<file path="config.mk">
export PLATFORM = asap7
export DESIGN_NAME = microc_dp_param
export DESIGN_NICKNAME = d
export VERILOG_FILES = /design/src/rtl/microc_pkg.sv /design/src/rtl/microc_stack.sv /design/src/rtl/microc_dp_param.sv
export SDC_FILE = /design/constraint.sdc
export NUM_CORES = 1
export LEC_CHECK = 0
export ABC_AREA = 1
export BUFFER_PORTS_ARGS = -buffer_cell BUFx4_ASAP7_75t_R
export CAP_MARGIN = 10
export CORE_UTILIZATION = 57
export CORNER = TC
export CTS_CLUSTER_DIAMETER = 10
export DETAILED_ROUTE_END_ITERATION = 12
export GPL_TIMING_DRIVEN = 0
export PLACE_DENSITY = 0.79
export SLEW_MARGIN = 20
export SYNTH_ARGS = -nofsm -noshare
export SYNTH_HDL_FRONTEND = slang
export SYNTH_HIERARCHICAL = 1
export SYNTH_MINIMUM_KEEP_SIZE = 0
export SYNTH_SLANG_ARGS = --single-unit
</file>
<file path="constraint.sdc">
# times in ps, capacitances in fF
create_clock -name clk -period 531 [get_ports clk]
set_input_delay 26.55 -clock clk [delete_from_list [all_inputs] [get_ports clk]]
set_output_delay 26.55 -clock clk [all_outputs]
set_load 10 [all_outputs]
</file>
<file path="src/rtl/microc_pkg.sv">
// rtl/microc_pkg.sv - shared ALU opcodes and opcode width for the microcontroller datapath
package microc_pkg;

  localparam int OPW = 6;

  localparam logic [2:0] ALU_PASS = 3'b000;
  localparam logic [2:0] ALU_NOT  = 3'b001;
  localparam logic [2:0] ALU_ADD  = 3'b010;
  localparam logic [2:0] ALU_SUB  = 3'b011;
  localparam logic [2:0] ALU_AND  = 3'b100;
  localparam logic [2:0] ALU_OR   = 3'b101;
  localparam logic [2:0] ALU_NEGA = 3'b110;
  localparam logic [2:0] ALU_NEGB = 3'b111;

endpackage

</file>
<file path="src/rtl/microc_stack.sv">
// rtl/microc_stack.sv - parametrised return-address LIFO; push on full and pop on empty are ignored
module microc_stack #(
  parameter int W     = 10,
  parameter int DEPTH = 4
) (
  input  logic         clk,
  input  logic         reset,
  input  logic         push,
  input  logic         pop,
  input  logic [W-1:0] data,
  output logic [W-1:0] top,
  output logic         full,
  output logic         empty
);

  localparam int SPW  = $clog2(DEPTH + 1);
  localparam int IDXW = (DEPTH > 1) ? $clog2(DEPTH) : 1;
  localparam logic [SPW-1:0] ONE    = SPW'(1);
  localparam logic [SPW-1:0] FULL_V = SPW'(DEPTH);

  logic [W-1:0]   mem [2**IDXW];
  logic [SPW-1:0] sp;

  assign full  = (sp == FULL_V);
  assign empty = (sp == '0);
  // sp points one past the newest entry
  assign top   = mem[IDXW'(sp - ONE)];

  always_ff @(posedge clk) begin
    if (!reset && push && !full) begin
      mem[IDXW'(sp)] <= data;
    end
  end

  always_ff @(posedge clk) begin
    if (reset) begin
      sp <= '0;
    end else if (push && !full) begin
      sp <= sp + ONE;
    end else if (pop && !empty) begin
      sp <= sp - ONE;
    end
  end

endmodule

</file>
<file path="src/rtl/microc_dp_param.sv">
// rtl/microc_dp_param.sv - microcontroller datapath with return stack; CARRY_FLAG_EN enables the carry flag
module microc_dp_param
  import microc_pkg::*;
#(
  parameter int DW     = 8,
  parameter int RA     = 4,
  parameter int PCW    = 10,
  parameter int SDEPTH = 4,
  parameter int IW     = 6 + DW + RA
) (
  input  logic           clk,
  input  logic           reset,
  input  logic           s_inc,
  input  logic           s_inm,
  input  logic           we3,
  input  logic [2:0]     op,
  input  logic           s_call,
  input  logic           s_ret,
  input  logic [IW-1:0]  instr,
  output logic [PCW-1:0] pc,
  output logic [OPW-1:0] opcode,
  output logic           z,
  output logic           c,
  output logic           stk_err
);

  logic [DW-1:0]  imm, a, b, alu_y, wd3, sum, dif;
  logic [RA-1:0]  wa3, ra1, ra2;
  logic [PCW-1:0] jaddr, pc_inc, stk_top;
  logic           stk_full, stk_empty, push, pop;
  logic [DW-1:0]  rf [2**RA];

  assign opcode = instr[IW-1:IW-OPW];
  assign imm    = instr[RA+DW-1:RA];
  assign wa3    = instr[RA-1:0];
  assign ra1    = instr[3*RA-1:2*RA];
  assign ra2    = instr[2*RA-1:RA];
  assign jaddr  = instr[PCW-1:0];

  assign a   = (ra1 == '0) ? '0 : rf[ra1];
  assign b   = (ra2 == '0) ? '0 : rf[ra2];
  assign wd3 = s_inm ? imm : alu_y;

  always_ff @(posedge clk) begin
    if (!reset && we3 && (wa3 != '0)) begin
      rf[wa3] <= wd3;
    end
  end

`ifdef CARRY_FLAG_EN
  logic [DW:0] add_w, sub_w;
  logic        carry;
  assign add_w = {1'b0, a} + {1'b0, b};
  assign sub_w = {1'b0, a} - {1'b0, b};
  assign sum   = add_w[DW-1:0];
  assign dif   = sub_w[DW-1:0];
  // the extra MSB of a zero-extended subtract is the borrow
  assign carry = (op == ALU_ADD) ? add_w[DW] : (op == ALU_SUB) ? sub_w[DW] : 1'b0;

  always_ff @(posedge clk) begin
    if (reset) begin
      c <= 1'b0;
    end else if (we3 && !s_inm) begin
      c <= carry;
    end
  end
`else
  assign sum = a + b;
  assign dif = a - b;
  assign c   = 1'b0;
`endif

  always_comb begin
    alu_y = a;
    case (op)
      ALU_PASS: alu_y = a;
      ALU_NOT:  alu_y = ~a;
      ALU_ADD:  alu_y = sum;
      ALU_SUB:  alu_y = dif;
      ALU_AND:  alu_y = a & b;
      ALU_OR:   alu_y = a | b;
      ALU_NEGA: alu_y = '0 - a;
      ALU_NEGB: alu_y = '0 - b;
      default:  alu_y = a;
    endcase
  end

  always_ff @(posedge clk) begin
    if (reset) begin
      z <= 1'b0;
    end else if (we3 && !s_inm) begin
      z <= (alu_y == '0);
    end
  end

  assign pc_inc = pc + PCW'(1);
  assign push   = s_call && !s_ret && !stk_full;
  assign pop    = s_ret && !stk_empty;

  microc_stack #(.W(PCW), .DEPTH(SDEPTH)) u_stack (
    .clk   (clk),
    .reset (reset),
    .push  (push),
    .pop   (pop),
    .data  (pc_inc),
    .top   (stk_top),
    .full  (stk_full),
    .empty (stk_empty)
  );

  // return outranks call; a return on an empty stack falls through to pc+1
  always_ff @(posedge clk) begin
    if (reset) begin
      pc <= '0;
    end else if (s_ret) begin
      pc <= stk_empty ? pc_inc : stk_top;
    end else if (s_call) begin
      pc <= jaddr;
    end else if (s_inc) begin
      pc <= pc_inc;
    end else begin
      pc <= jaddr;
    end
  end

  always_ff @(posedge clk) begin
    if (reset) begin
      stk_err <= 1'b0;
    end else if ((s_ret && stk_empty) || (s_call && !s_ret && stk_full)) begin
      stk_err <= 1'b1;
    end
  end

endmodule

</file>
==> results of run 1 <==
[layout make-up]
cell class | count | share of cell area
Inverter | 137 | 0.03293
Tap cell | 128 | 0.01983
Timing Repair Buffer | 59 | 0.02944
Multi-Input combinational cell | 1068 | 0.5660
Buffer | 92 | 0.04385
Clock inverter | 9 | 0.009530
Sequential cell | 175 | 0.2712
Clock buffer | 23 | 0.02696
Tie cell | 1 | 0.0002324
[per-stage QoR]
stage,cells,TNS [ps],power (W),setup WS (ps)
after global placement,1631,-3995,0.001353,-84.63
after global routing,1692,-3.710,0.001793,-0.8493
after floorplan,1473,0,0.001273,7.497
after CTS,1676,0,0.001731,2.320
final,1692,0,0.001749,9.290
after detailed placement,1631,-4512,0.001361,-86.37
[worst max-delay path: stages (launching register included)]
cell and delay [ps]:
DFFHQNx1_ASAP7_75t_R 66, NOR2x1_ASAP7_75t_R 22, OAI21x1_ASAP7_75t_R 17, AOI21x1_ASAP7_75t_R 17
NOR2x2_ASAP7_75t_R 19, OAI21x1_ASAP7_75t_R 30, OAI21x1_ASAP7_75t_R 24, BUFx3_ASAP7_75t_R 28
NAND2x2_ASAP7_75t_R 11, XOR2x2_ASAP7_75t_R 43, NAND2x2_ASAP7_75t_R 18, OAI21x1_ASAP7_75t_R 15
INVx1_ASAP7_75t_R 16, AOI21x1_ASAP7_75t_R 19, NOR2x1_ASAP7_75t_R 16, OAI21x1_ASAP7_75t_R 17
NAND2x1_ASAP7_75t_R 16, AO21x1_ASAP7_75t_R 25, BUFx3_ASAP7_75t_R 27, BUFx4f_ASAP7_75t_R 32
AOI21x1_ASAP7_75t_R 15
[where the power goes]
part / switching (W) / internal (W)
Clock: 0.000164 / 0.000212
Combinational: 0.000346 / 0.000317
Sequential: 0.000114 / 0.000596
[layer usage]
layer  global-route usage  up-vias  routed length [um]
M1                      -     5048                   -
M2                 0.3205     7091                1501
M3                 0.3109     1017                2243
M4                0.03268      124                 521
M5                0.03403        0                 128
M6                      0        0                   0
M7                      0        -                   0
[registers in the layout, indices dropped and copies added (netlist names)]
name and cells:
pc 10, z 1, stk_err 1, u_stack/mem 40, rf 120, u_stack/sp 3
[cells by family after synthesis]
group / share of synthesized area
AO/OA/AOI/OAI: 0.3518
XOR/XNOR: 0.01587
adder cells (fa/ha/maj): 0.002376
buffers and inverters: 0.08384
flip-flops: 0.2970
other: 0.0002546
AND/OR/NAND/NOR: 0.2488
[synth_stat cells]
master	instances	share of area
OR4x1_ASAP7_75t_R	1	0.00059
OA211x2_ASAP7_75t_R	8	0.0054
NAND2x2_ASAP7_75t_R	4	0.0034
BUFx12f_ASAP7_75t_R	3	0.0046
INVx3_ASAP7_75t_R	1	0.00042
INVx1_ASAP7_75t_R	127	0.032
NAND3x2_ASAP7_75t_R	1	0.0017
AND3x1_ASAP7_75t_R	20	0.010
OA22x2_ASAP7_75t_R	1	0.00085
AO21x2_ASAP7_75t_R	7	0.0042
XOR2x2_ASAP7_75t_R	15	0.014
BUFx2_ASAP7_75t_R	64	0.027
AO22x1_ASAP7_75t_R	19	0.015
OA21x2_ASAP7_75t_R	58	0.034
FAx1_ASAP7_75t_R	2	0.0024
AOI211x1_ASAP7_75t_R	3	0.0031
AO221x1_ASAP7_75t_R	4	0.0034
AND2x2_ASAP7_75t_R	96	0.049
NOR2x2_ASAP7_75t_R	8	0.0068
AO32x1_ASAP7_75t_R	2	0.0014
XNOR2x2_ASAP7_75t_R	2	0.0019
NOR3x1_ASAP7_75t_R	6	0.0056
AOI21x1_ASAP7_75t_R	139	0.094
INVx4_ASAP7_75t_R	1	0.00051
BUFx4f_ASAP7_75t_R	2	0.0014
TIELOx1_ASAP7_75t_R	1	0.00025
AND4x1_ASAP7_75t_R	1	0.00059
OR2x2_ASAP7_75t_R	2	0.0010
DFFHQNx1_ASAP7_75t_R	175	0.30
AO21x1_ASAP7_75t_R	261	0.13
NAND3x1_ASAP7_75t_R	8	0.0075
OR3x1_ASAP7_75t_R	24	0.012
AND2x4_ASAP7_75t_R	2	0.0017
NOR2x1_ASAP7_75t_R	242	0.12
INVx2_ASAP7_75t_R	8	0.0027
OAI21x1_ASAP7_75t_R	76	0.052
BUFx6f_ASAP7_75t_R	9	0.0076
OAI22x1_ASAP7_75t_R	3	0.0025
AOI221x1_ASAP7_75t_R	2	0.0024
BUFx3_ASAP7_75t_R	14	0.0071
NAND2x1_ASAP7_75t_R	50	0.025
AOI22x1_ASAP7_75t_R	1	0.00085
[worst paths after layout]
path,endpoint,slack [ps]
worst max register to register,rf[6][5]$_DFFE_PP_,9
worst min-delay path,z$_SDFFE_PP0P_,5
worst min register to register,rf[8][7]$_DFFE_PP_,69
worst max-delay path,rf[6][5]$_DFFE_PP_,9
[repair_timing]
action	CTS	global route
hold endpoints to repair	6	0
pin swaps	4	5
setup buffers	5	16
hold buffers	8	0
resized for setup	0	5
setup endpoints to repair	50	51
==> results.txt, run 1 <==
* Hold Slack: between 5 and 6 ps
- In this run the worst hold path is classified as primary input to flip-flop.
- Fill cell instance count of the final layout: around 1,600
- In this run, synthesis produced a sequential element count of 175.
- In the final layout, the share of cells above drive strength 1 is 0.2551.
* Effective utilization at floorplan: 0.5736
* Total vias in the final route: between 10,000 and 15,000
- Std cell rows: 64
- At the end of routability-driven placement, the weighted congestion stood at 0.6587.
- The tree is rooted in a BUFx4_ASAP7_75t_R.
- Static timing analysis puts the maximum clock frequency at around 1900 MHz.
- Synth Instances: ~1,500
* Most common library cell in the layout ignoring fill and taps: AO21x1_ASAP7_75t_R
* Worst Clk Skew: ~8.6 ps
- Clock-pin slew was measured on the worst setup and hold paths at 20 ps.
* DIE HEIGHT: around 19 um
- Die width: around 19 um
- Counting the buffers created by CTS gives 17.
- Arrival @ worst endpoint: between 500 and 600 ps
- Critical Path Sink Type: flip-flop
- Area added between synthesis and finish: 9.530%
- Worst EP required: between 600 and 700 ps
* Area of the core: 299.5 um^2
* Number of iterations in the first detailed-routing pass: 4
- Commonest non-fill, non-tap cells in the layout: 261 x AO21x1_ASAP7_75t_R, 242 x NOR2x1_ASAP7_75t_R, 175 x DFFHQNx1_ASAP7_75t_R, 139 x AOI21x1_ASAP7_75t_R, 126 x INVx1_ASAP7_75t_R
* TritonCTS clock tree: built
- Across the run, the number of max-cap violations was 0.
* Warnings, synthesis: 34
* WHS Path Cells: 5
- The routed design could run at a clock period as short as approximately 520 ps.
- 0 antenna diodes ended up in the layout.
- The number of nets in the synthesized netlist is around 1,500.
- The detail route stage leaves a number of antenna-violating nets equal to 0.
- After detailed placement, the total cell area comes to 178.6 um^2.
* Category of the critical setup timing path: flip-flop to flip-flop
* Number of buffers inserted by port buffering: 30
- For the pin with the worst max-slew slack, the measured transition is 112.8 ps.
- The die covers between 300 and 400 um^2.
- HPWL after DPL: around 3300 um
- Worst reg-to-reg path cell count: 20
- In this run the power density over the cells is 9295 nW/um^2.
- Maximum number of pins on one net before global-route repair: 17
- Summed over all cells, the static leakage comes to approximately 150 nW.
- I/O pin count: 47
- The number of global-route vias before repair is ~12,000.
- DR iter-0 viols: ~280
- Using the TritonRoute via totals, the vias-per-cell ratio works out to between 7 and 8.
- Setup violations remaining at the end of the flow were counted as 0.
* Portion of the clock cycle consumed by the worst path in the final layout: 0.9825
- The number of pins exceeding their max-slew limit in the final report is 0.
- Max VDD drop: approximately 0.0032 V
- Summing every instance area after synthesis gives approximately 170 um^2.
- For this design, the sink count on the clock tree is 175.
* Rel. slew slack: 0.6476
- Area taken by flip-flops and latches: ~50 um^2
- The later pin in the worst-skew pair is clocked with a latency of a little over 90 ps.
- After synthesis, the netlist uses 42 different library cells.
- Dividing the synthesized area by the synthesized cell count gives ~0.12 um^2.
* Fraction of the core area covered by cells at the end of the flow: 0.6283
- Summing all multi-input logic gate instances after layout gives roughly 110 um^2.
- Start point of the critical path: rf[2][0]$_DFFE_PP_
* Largest fanout of any net on the critical path: 10
- Count of H-tree levels built during CTS: 4
* Startpoint of the tightest hold check path: we3
* Final number of hold-violating endpoints: 0
- Dividing the detail-routed wire length by the instance count gives 2.598 um.
- For this run, the total global-route usage over all layers was measured as 0.1446.
- For this run the aggregate overflow at the end of global routing stands at 0.
- Number of DRC violations after detailed routing: 0
- The final layout contains routed wiring with a total length of ~4400 um.
- Maximum number of buffers from clock root to sink: 2
- Status: finished clean
- In this run the critical register-to-register path is launched from rf[2][0]$_DFFE_PP_.
- Total non-filler cell area in the finished layout: between 150 and 200 um^2
* Post-synthesis sequential area ratio: 0.2970
- At the end of the flow, the number of nets in the layout was ~1,600.
- Crit path launch type: flip-flop
* Wire length of the first global-routing pass: roughly 6600 um
Note: power is estimated with default switching activity, not from simulation.
==> run 2, diff against run 1 <==
--- a/config.mk
+++ b/config.mk
@@ -8,12 +8,12 @@
 export ABC_AREA = 1
 export BUFFER_PORTS_ARGS = -buffer_cell BUFx4_ASAP7_75t_R
 export CAP_MARGIN = 10
-export CORE_UTILIZATION = 57
+export CORE_UTILIZATION = 68
 export CORNER = TC
 export CTS_CLUSTER_DIAMETER = 10
 export DETAILED_ROUTE_END_ITERATION = 12
 export GPL_TIMING_DRIVEN = 0
-export PLACE_DENSITY = 0.79
+export PLACE_DENSITY = 0.88
 export SLEW_MARGIN = 20
 export SYNTH_ARGS = -nofsm -noshare
 export SYNTH_HDL_FRONTEND = slang
==> constraint.sdc (replaced) <==
# times in ps, capacitances in fF
create_clock -name clk -period 659 [get_ports clk]
set_input_delay 32.95 -clock clk [delete_from_list [all_inputs] [get_ports clk]]
set_output_delay 32.95 -clock clk [all_outputs]
set_load 10 [all_outputs]
==> results.txt, run 2 (synthesis gave the netlist of run 1 again) <==
- Busiest metal layer after global routing: M2
- DR iter-0 viols: 334 (+18%)
* Area of the core: 247.8 um^2 (-17%)
* Area added between synthesis and finish: 8.181%
* Routed wire length: 4243 um (-3.5%)
* Setup Viol. Count Final: 0 (unchanged)
- Global-route usage over all layers: 0.1579 (+0.01331)
* Critical Path Sink Type: flip-flop
- The largest net degree at the start of global routing is 20 (+3).
- The final hold violation count came to 0 (unchanged).
- Fill cell instance count of the final layout: 1,306 (-17%)
- Most flops, register: rf
* Number of global-route vias before repair: 11,937 (-0.88%)
- The global-route track usage on M4 was 0.05515 (+0.02247).
* Max VDD drop: 0.004231 V (+33%)
- The number of setup buffers added after CTS was 0 (-5).
* Total vias in the final route: 13,360 (+0.60%)
- The starting utilization of the core area came to 0.6934 (+0.1198).
* Maximum number of buffers from clock root to sink: 2 (unchanged)
- The normalized max-slew margin is 0.6657 (+0.01807).
- Commonest non-fill, non-tap cells in the layout: 261 x AO21x1_ASAP7_75t_R, 242 x NOR2x1_ASAP7_75t_R, 175 x DFFHQNx1_ASAP7_75t_R, 139 x AOI21x1_ASAP7_75t_R, 127 x INVx1_ASAP7_75t_R
- Number of buffers inserted by port buffering: 30 (unchanged)
* Leak pwr: 148.5 nW (-1.8%)
* Registers with the most flip-flops: rf (120), u_stack/mem (40), pc (10)
- Grt total ovfl: 0 (unchanged)
* Post-layout power: 0.001404 W (-20%)
- The antenna diode instance count was 0 (unchanged).
- The global-route wire length before repair was 6391 um (-3.0%).
- Die width: 17.90 um (-7.6%)
* TritonCTS clock tree: built
* Final number of max-transition violations: 0 (unchanged)
- Root Buffer: BUFx4_ASAP7_75t_R
- Crit path launch type: flip-flop
- Min-delay worst type: primary input to flip-flop
- Area taken by flip-flops and latches: 51.03 um^2 (unchanged)
* Final-layout setup total negative slack: 0 ps (unchanged)
* Std cell rows: 58 (-9.4%)
- The library cell used most frequently in the layout, excluding fill and tap cells, is AO21x1_ASAP7_75t_R.
- Worst setup slack before clock tree synthesis: 31.00 ps (+117.4 ps)
- Flip-flop count of the largest register, all copies and words added: 120 (unchanged)
- Fraction of layout cells with a size suffix above 1: 0.2427 (-0.01242)
- Final critical delay including setup and external delays: 586.7 ps (+64.98 ps)
- The post-detailed-route DRC marker count came to 0 (unchanged).
* Avg WL per Cell: 2.561 um (-1.4%)
* Portion of the clock cycle consumed by the worst path in the final layout: 0.8903 (-0.09223)
- The M2 usage in global routing is 0.3472 (+0.02673).
- The sum of net half-perimeters after detailed placement came to 3221 um (-1.1%).
* Total die area: 320.2 um^2 (-15%)
* Global placer's final weighted congestion: 0.6596 (+0.14%)
* Sinks on Clock Net: 175 (unchanged)
- Largest fanout of any net on the critical path: 10 (unchanged)
- The post-route cell area was 185.9 um^2 (-1.2%).
- Via count normalized by instance count: 8.063 (+2.7%)
- Clock latency on the worst-skew pair: 89 ps (-2 ps)
- The final-stage net count was 1,558 (-1.5%).
- Worst Clk Skew: 8.419 ps (-0.1464 ps)
* Arrival @ worst endpoint: 661 ps (+67 ps)
- The power density normalized to cell area was 7552 nW/um^2 (-19%).
- Post-CTS clock slew at the launch and capture registers of the worst setup and hold paths: 22 ps (+2 ps)
- Category of the critical setup timing path: flip-flop to flip-flop
- Status: finished clean
- The instance area at placement came to 178.3 um^2 (-0.20%).
* Count of H-tree levels built during CTS: 4 (unchanged)
- The measured slew at the worst slew-check pin is 107.0 ps (-5.782 ps).
- The M3 global-route usage came to 0.3378 (+0.02692).
- Setup repair after global routing left no endpoint under its margin.
- Antenna viol nets, final: 0 (unchanged)
* Worst EP required: 733 ps (+130 ps)
- The least setup slack across all paths after layout is 72.31 ps (+63.02 ps).
* I/O pin count: 47 (unchanged)
* MaxCap Viol Count: 0 (unchanged)
- The first-pass detailed-route iteration total came to 4 (unchanged).
* Maximum clock rate: 1704 MHz (-11%)
- Total clock buffers created by CTS: 17 (unchanged)
- Area occupied by multi-input gates: 106.3 um^2 (-0.18%)
- DIE HEIGHT: 17.90 um (-7.6%)
run 2: cell types whose count changed in the layout (fill, tap and decap cells not counted), moves of 2 or more:
cell / previous run / this run
CKINVDCx8_ASAP7_75t_R: 0 / 2
CKINVDCx10_ASAP7_75t_R: 0 / 2
INVx6_ASAP7_75t_R: 2 / 0
INVx3_ASAP7_75t_R: 4 / 1
BUFx3_ASAP7_75t_R: 36 / 14
INVx8_ASAP7_75t_R: 0 / 3
INVx5_ASAP7_75t_R: 0 / 3
CKINVDCx5p33_ASAP7_75t_R: 2 / 0
run 2: final timing paths:
kind,start,to,slack (ps),cells past startpoint
hold reg to reg,rf[10][5]$_DFFE_PP_,rf[10][5]$_DFFE_PP_,70,2
setup / recovery,rf[9][1]$_DFFE_PP_,rf[2][2]$_DFFE_PP_,72,16
hold / removal,reset,pc[9]$_SDFF_PP0_,6,4
setup reg to reg,rf[9][1]$_DFFE_PP_,rf[2][2]$_DFFE_PP_,72,16
run 2: final cells by class:
type | count | share of cell area
Timing Repair Buffer | 36 | 0.01883
Clock buffer | 20 | 0.02345
Clock inverter | 12 | 0.01514
Inverter | 137 | 0.03326
Sequential cell | 175 | 0.2746
Tie cell | 1 | 0.0002353
Tap cell | 116 | 0.01820
Multi-Input combinational cell | 1068 | 0.5721
Buffer | 92 | 0.04424
run 2: where the power goes:
group          internal [W]  switching [W]
Combinational      0.000246       0.000277
Clock              0.000156       0.000151
Sequential         0.000480      0.0000932
run 2: metal layers:
layer	share of wire	wire, um
M5	0.018	75
M7	0	0
M3	0.51	2171
M4	0.15	634
M2	0.32	1354
M6	0.0016	7
run 2: what timing repair did:
action,in CTS,in global routing
hold endpoints to repair,6,2
hold buffers,5,1
resized for setup,0,0
run 2: critical path, cell delays in order (launching register included):
cell and delay, ps:
DFFHQNx1_ASAP7_75t_R 70, INVx1_ASAP7_75t_R 21, AOI21x1_ASAP7_75t_R 15, NAND2x1_ASAP7_75t_R 14
OAI21x1_ASAP7_75t_R 11, OAI21x1_ASAP7_75t_R 39, XNOR2x2_ASAP7_75t_R 51, FAx1_ASAP7_75t_R 47
FAx1_ASAP7_75t_R 76, AO221x1_ASAP7_75t_R 42, AOI21x1_ASAP7_75t_R 12, NAND2x1_ASAP7_75t_R 22
NOR2x1_ASAP7_75t_R 13, AO21x1_ASAP7_75t_R 28, INVx1_ASAP7_75t_R 30, BUFx2_ASAP7_75t_R 44
AO21x1_ASAP7_75t_R 23
run 2: stage by stage:
stage	utilization	instances	hold slack, ps
6_report	0.7501	1657	5.992
3_5_place_dp	0.7194	1619	60.19
3_3_place_gp	0.7194	1619	60.48
2_1_floorplan	-	1473	27.66
5_1_grt	0.7501	1657	2.370
4_1_cts	0.7499	1656	0.6134
==> run 3, diff against run 2 <==
--- a/config.mk
+++ b/config.mk
@@ -7,13 +7,13 @@
 export LEC_CHECK = 0
 export ABC_AREA = 1
 export BUFFER_PORTS_ARGS = -buffer_cell BUFx4_ASAP7_75t_R
-export CAP_MARGIN = 10
-export CORE_UTILIZATION = 68
+export CAP_MARGIN = 15
+export CORE_UTILIZATION = 63
 export CORNER = TC
 export CTS_CLUSTER_DIAMETER = 10
 export DETAILED_ROUTE_END_ITERATION = 12
 export GPL_TIMING_DRIVEN = 0
-export PLACE_DENSITY = 0.88
+export PLACE_DENSITY = 0.83
 export SLEW_MARGIN = 20
 export SYNTH_ARGS = -nofsm -noshare
 export SYNTH_HDL_FRONTEND = slang
==> constraint.sdc (replaced) <==
# times in ps, capacitances in fF
create_clock -name clk -period 540 [get_ports clk]
set_input_delay 27 -clock clk [delete_from_list [all_inputs] [get_ports clk]]
set_output_delay 27 -clock clk [all_outputs]
set_load 10 [all_outputs]
==> results.txt, run 3 (synthesis gave the netlist of run 1 again) <==
- Among all stages on the critical path, the largest delay is contributed by DFFHQNx1_ASAP7_75t_R.
- Max VDD drop: 0.005898 V (+39%)
- Fraction of layout cells with a size suffix above 1: 0.2578 (+0.01510)
* Commonest non-fill, non-tap cells in the layout: 261 x AO21x1_ASAP7_75t_R, 242 x NOR2x1_ASAP7_75t_R, 175 x DFFHQNx1_ASAP7_75t_R, 139 x AOI21x1_ASAP7_75t_R, 126 x INVx1_ASAP7_75t_R
- TritonCTS built the clock tree.
- The share of total power in the clock network came to 0.211 (-0.008).
- The critical path data required time came to 612 ps (-122 ps).
* M2 routed wirelength after detailed routing: 1432 um (+5.8%)
- The count of placed standard cells in the final layout, fillers left out was 1,691 (+2.1%).
* Std cell rows: 60 (+3.4%)
* Registers with the most flip-flops: rf (120), u_stack/mem (40), pc (10)
- The number of max-cap violations was 0 (unchanged).
- Via count normalized by instance count: 7.966 (-1.2%)
- Category of the critical setup timing path: flip-flop to flip-flop
- The kind of cell with the highest combined delay along the critical path is compound AO/OA/AOI/OAI gates.
- The largest net degree at the start of global routing was 18 (-10%).
* Final antenna diode count: 0 (unchanged)
- The net switching fraction of the power was 0.3641 (-0.007071).
- Effective utilization at floorplan: 0.6439 (-0.04949)
- The first-pass detailed-route iteration total came to 4 (unchanged).
* Flip-flop count of the largest register, all copies and words added: 120 (unchanged)
* Clock latency on the worst-skew pair: 89 ps (about the same)
- The flow ran to the end, and the final reports show no timing, DRC or antenna violations.
* Net count reported at finish: 1,588 (+1.9%)
- The number of buffers created by CTS came to 17 (unchanged).
- Critical Path Sink Type: flip-flop
- Global-route usage over all layers: 0.1503 (-0.007565)
- HPWL after DPL: 3180 um (-1.3%)
- Count of H-tree levels built during CTS: 4 (unchanged)
* Die width: 18.51 um (+3.5%)
- Area of the core: 266.8 um^2 (+7.7%)
- Min-delay worst type: primary input to flip-flop
- The final RePlAce weighted congestion was 0.6272 (-4.9%).
- M4 routed WL: 590 um (-6.9%)
- Post-Place Cell Area: 178.4 um^2 (about the same)
- The combinational share of power came to 0.383 (+0.010).
* Pwr per Cell Area: 9116 nW/um^2 (+21%)
- Avg WL per Cell: 2.561 um (about the same)
- The count of pins on the block boundary was 47 (unchanged).
* Post-CTS clock slew at the launch and capture registers of the worst setup and hold paths: 19 ps (-2 ps)
* Final number of max-transition violations: 0 (unchanged)
- Count of buffering cells on the critical path with inverters included: 3 (unchanged)
- The final critical-path share of the clock period came to 0.9842 (+0.09395).
* Root Buffer: BUFx4_ASAP7_75t_R
- The overall routed net length is 4331 um (+2.1%).
- Final critical delay including setup and external delays: 531.5 ps (-55.21 ps)
- Arrival @ worst endpoint: 603 ps (-58 ps)
- Length of routed M3 wiring: 2205 um (+1.6%)
* Final number of hold-violating endpoints: 0 (unchanged)
- The leakage power total came to 151.5 nW (+2.0%).
* DR iter-0 viols: 279 (-16%)
* Crit path launch type: flip-flop
* Wire length of the first global-routing pass: 6482 um (+1.4%)
* Slew @ Worst Pin: 121.7 ps (+14.73 ps)
- The number of buffers between clock root and the deepest sink is 2 (unchanged).
* Switching Power: 0.0006246 W (+20%)
- Area added between synthesis and finish: 9.538%
- The sequential power share came to 0.406 (-0.002).
- The global route total overflow was 0 (unchanged).
- Number of buffers inserted by port buffering: 30 (unchanged)
* Rel. slew slack: 0.6197 (-0.04602)
- Total non-filler cell area in the finished layout: 188.2 um^2 (+1.3%)
- Leaving out fill and tap cells, the most frequent cell in the layout is AO21x1_ASAP7_75t_R.
- The final number of setup-violating endpoints came to 0 (unchanged).
* Number of DRC violations after detailed routing: 0 (unchanged)
* Total vias in the final route: 13,470 (+0.82%)
* Cell Chain, Critical Path: NOR2x1 > OAI21x1 > AOI21x1 > NOR2x1 > OAI21x1 > XNOR2x2 > FAx1 > FAx1 > INVx1 > AOI21x1 > NOR2x1 > AOI21x1 > OA21x2 > AO21x1 > BUFx2 > BUFx2 > AOI21x1
- The highest clock rate was 1882 MHz (+10%).
- Cell mode on critical path: AOI21x1_ASAP7_75t_R
* Max stage delay on crit path: 65 ps (-10 ps)
- The number of global-route vias before repair is 11,991 (+0.45%).
- Antenna viol nets, final: 0 (unchanged)
- The largest driver fanout on the critical path is 10 (unchanged).
- rf holds more flip-flops than any other register.
- DIE HEIGHT: 18.51 um (+3.5%)
* Worst Clk Skew: 8.233 ps (-0.1857 ps)
* Placed instance count: 1,623 (+0.25%)
- Internal power: 0.001091 W (+24%)
- Total die area: 342.8 um^2 (+7.0%)
* Sinks on Clock Net: 175 (unchanged)
## run 3: cell types whose count changed in the layout (fill, tap and decap cells not counted), sizes merged
cell	previous run	this run
BUF	148	180
CKINVDC	6	4
## run 3: what timing repair did
action / in CTS / in global routing
pin swaps: 3 / 16
endpoints found under the setup margin: 40 / 51
gates resized for setup: 1 / 6
hold buffers: 9 / 0
endpoints found under the hold margin: 6 / 0
cloned: 0 / 1
setup buffers: 4 / 23
## run 3: per-layer routing
metal,GRT usage,part of all wire
M2,0.3377,0.33
M3,0.3245,0.51
M4,0.03626,0.14
M5,0.02852,0.024
M6,0,0
M7,0,0
## run 3: power by group through the flow
stage | logic [W] | clock network, W | registers, W
2_1_floorplan | 0.000557 | 0 | 0.000694
3_3_place_gp | 0.000618 | 0 | 0.000708
3_5_place_dp | 0.000627 | 0 | 0.000709
4_1_cts | 0.000634 | 0.000362 | 0.000696
5_1_grt | 0.000682 | 0.000372 | 0.000702
6_report | 0.000658 | 0.000362 | 0.000696
## run 3: layout make-up
type	count	area, um^2
Timing Repair Buffer	67	6.226
Clock inverter	10	2.114
Tap cell	120	3.499
Inverter	137	6.197
Buffer	91	8.194
Fill cell	1430	78.62
Tie cell	1	0.04374
Sequential cell	175	51.03
Multi-Input combinational cell	1068	106.4
Clock buffer	22	4.505
## run 3: tightest hold or removal path, delay by kind of cell
kind                   cells  cell delay (ps)
AO/OA/AOI/OAI              3               65
buffers and inverters      1               18
## run 3: worst paths after layout
check / slack, ps / start / cells after the start / endpoint
worst max register to register: 9 / rf[4][1]$_DFFE_PP_ / 17 / rf[2][3]$_DFFE_PP_
worst min-delay path: 12 / instr[7] / 4 / pc[7]$_SDFF_PP0_
worst min register to register: 70 / rf[12][6]$_DFFE_PP_ / 2 / rf[12][6]$_DFFE_PP_
worst max-delay path: 9 / rf[4][1]$_DFFE_PP_ / 17 / rf[2][3]$_DFFE_PP_
## run 3: stage by stage
step                  util  total power, W  hold slack [ps]  TNS [ps]  setup slack (ps)
global placement    0.6685        0.001326            54.87     -2029            -57.17
global route        0.7054        0.001756            9.943    -24.83            -3.297
detailed placement  0.6685        0.001336            55.07     -2228            -59.03
CTS                 0.6972        0.001692            9.972         0             4.140
finish              0.7054        0.001716            12.17         0             8.518
floorplan                -        0.001252            21.71         0             16.05
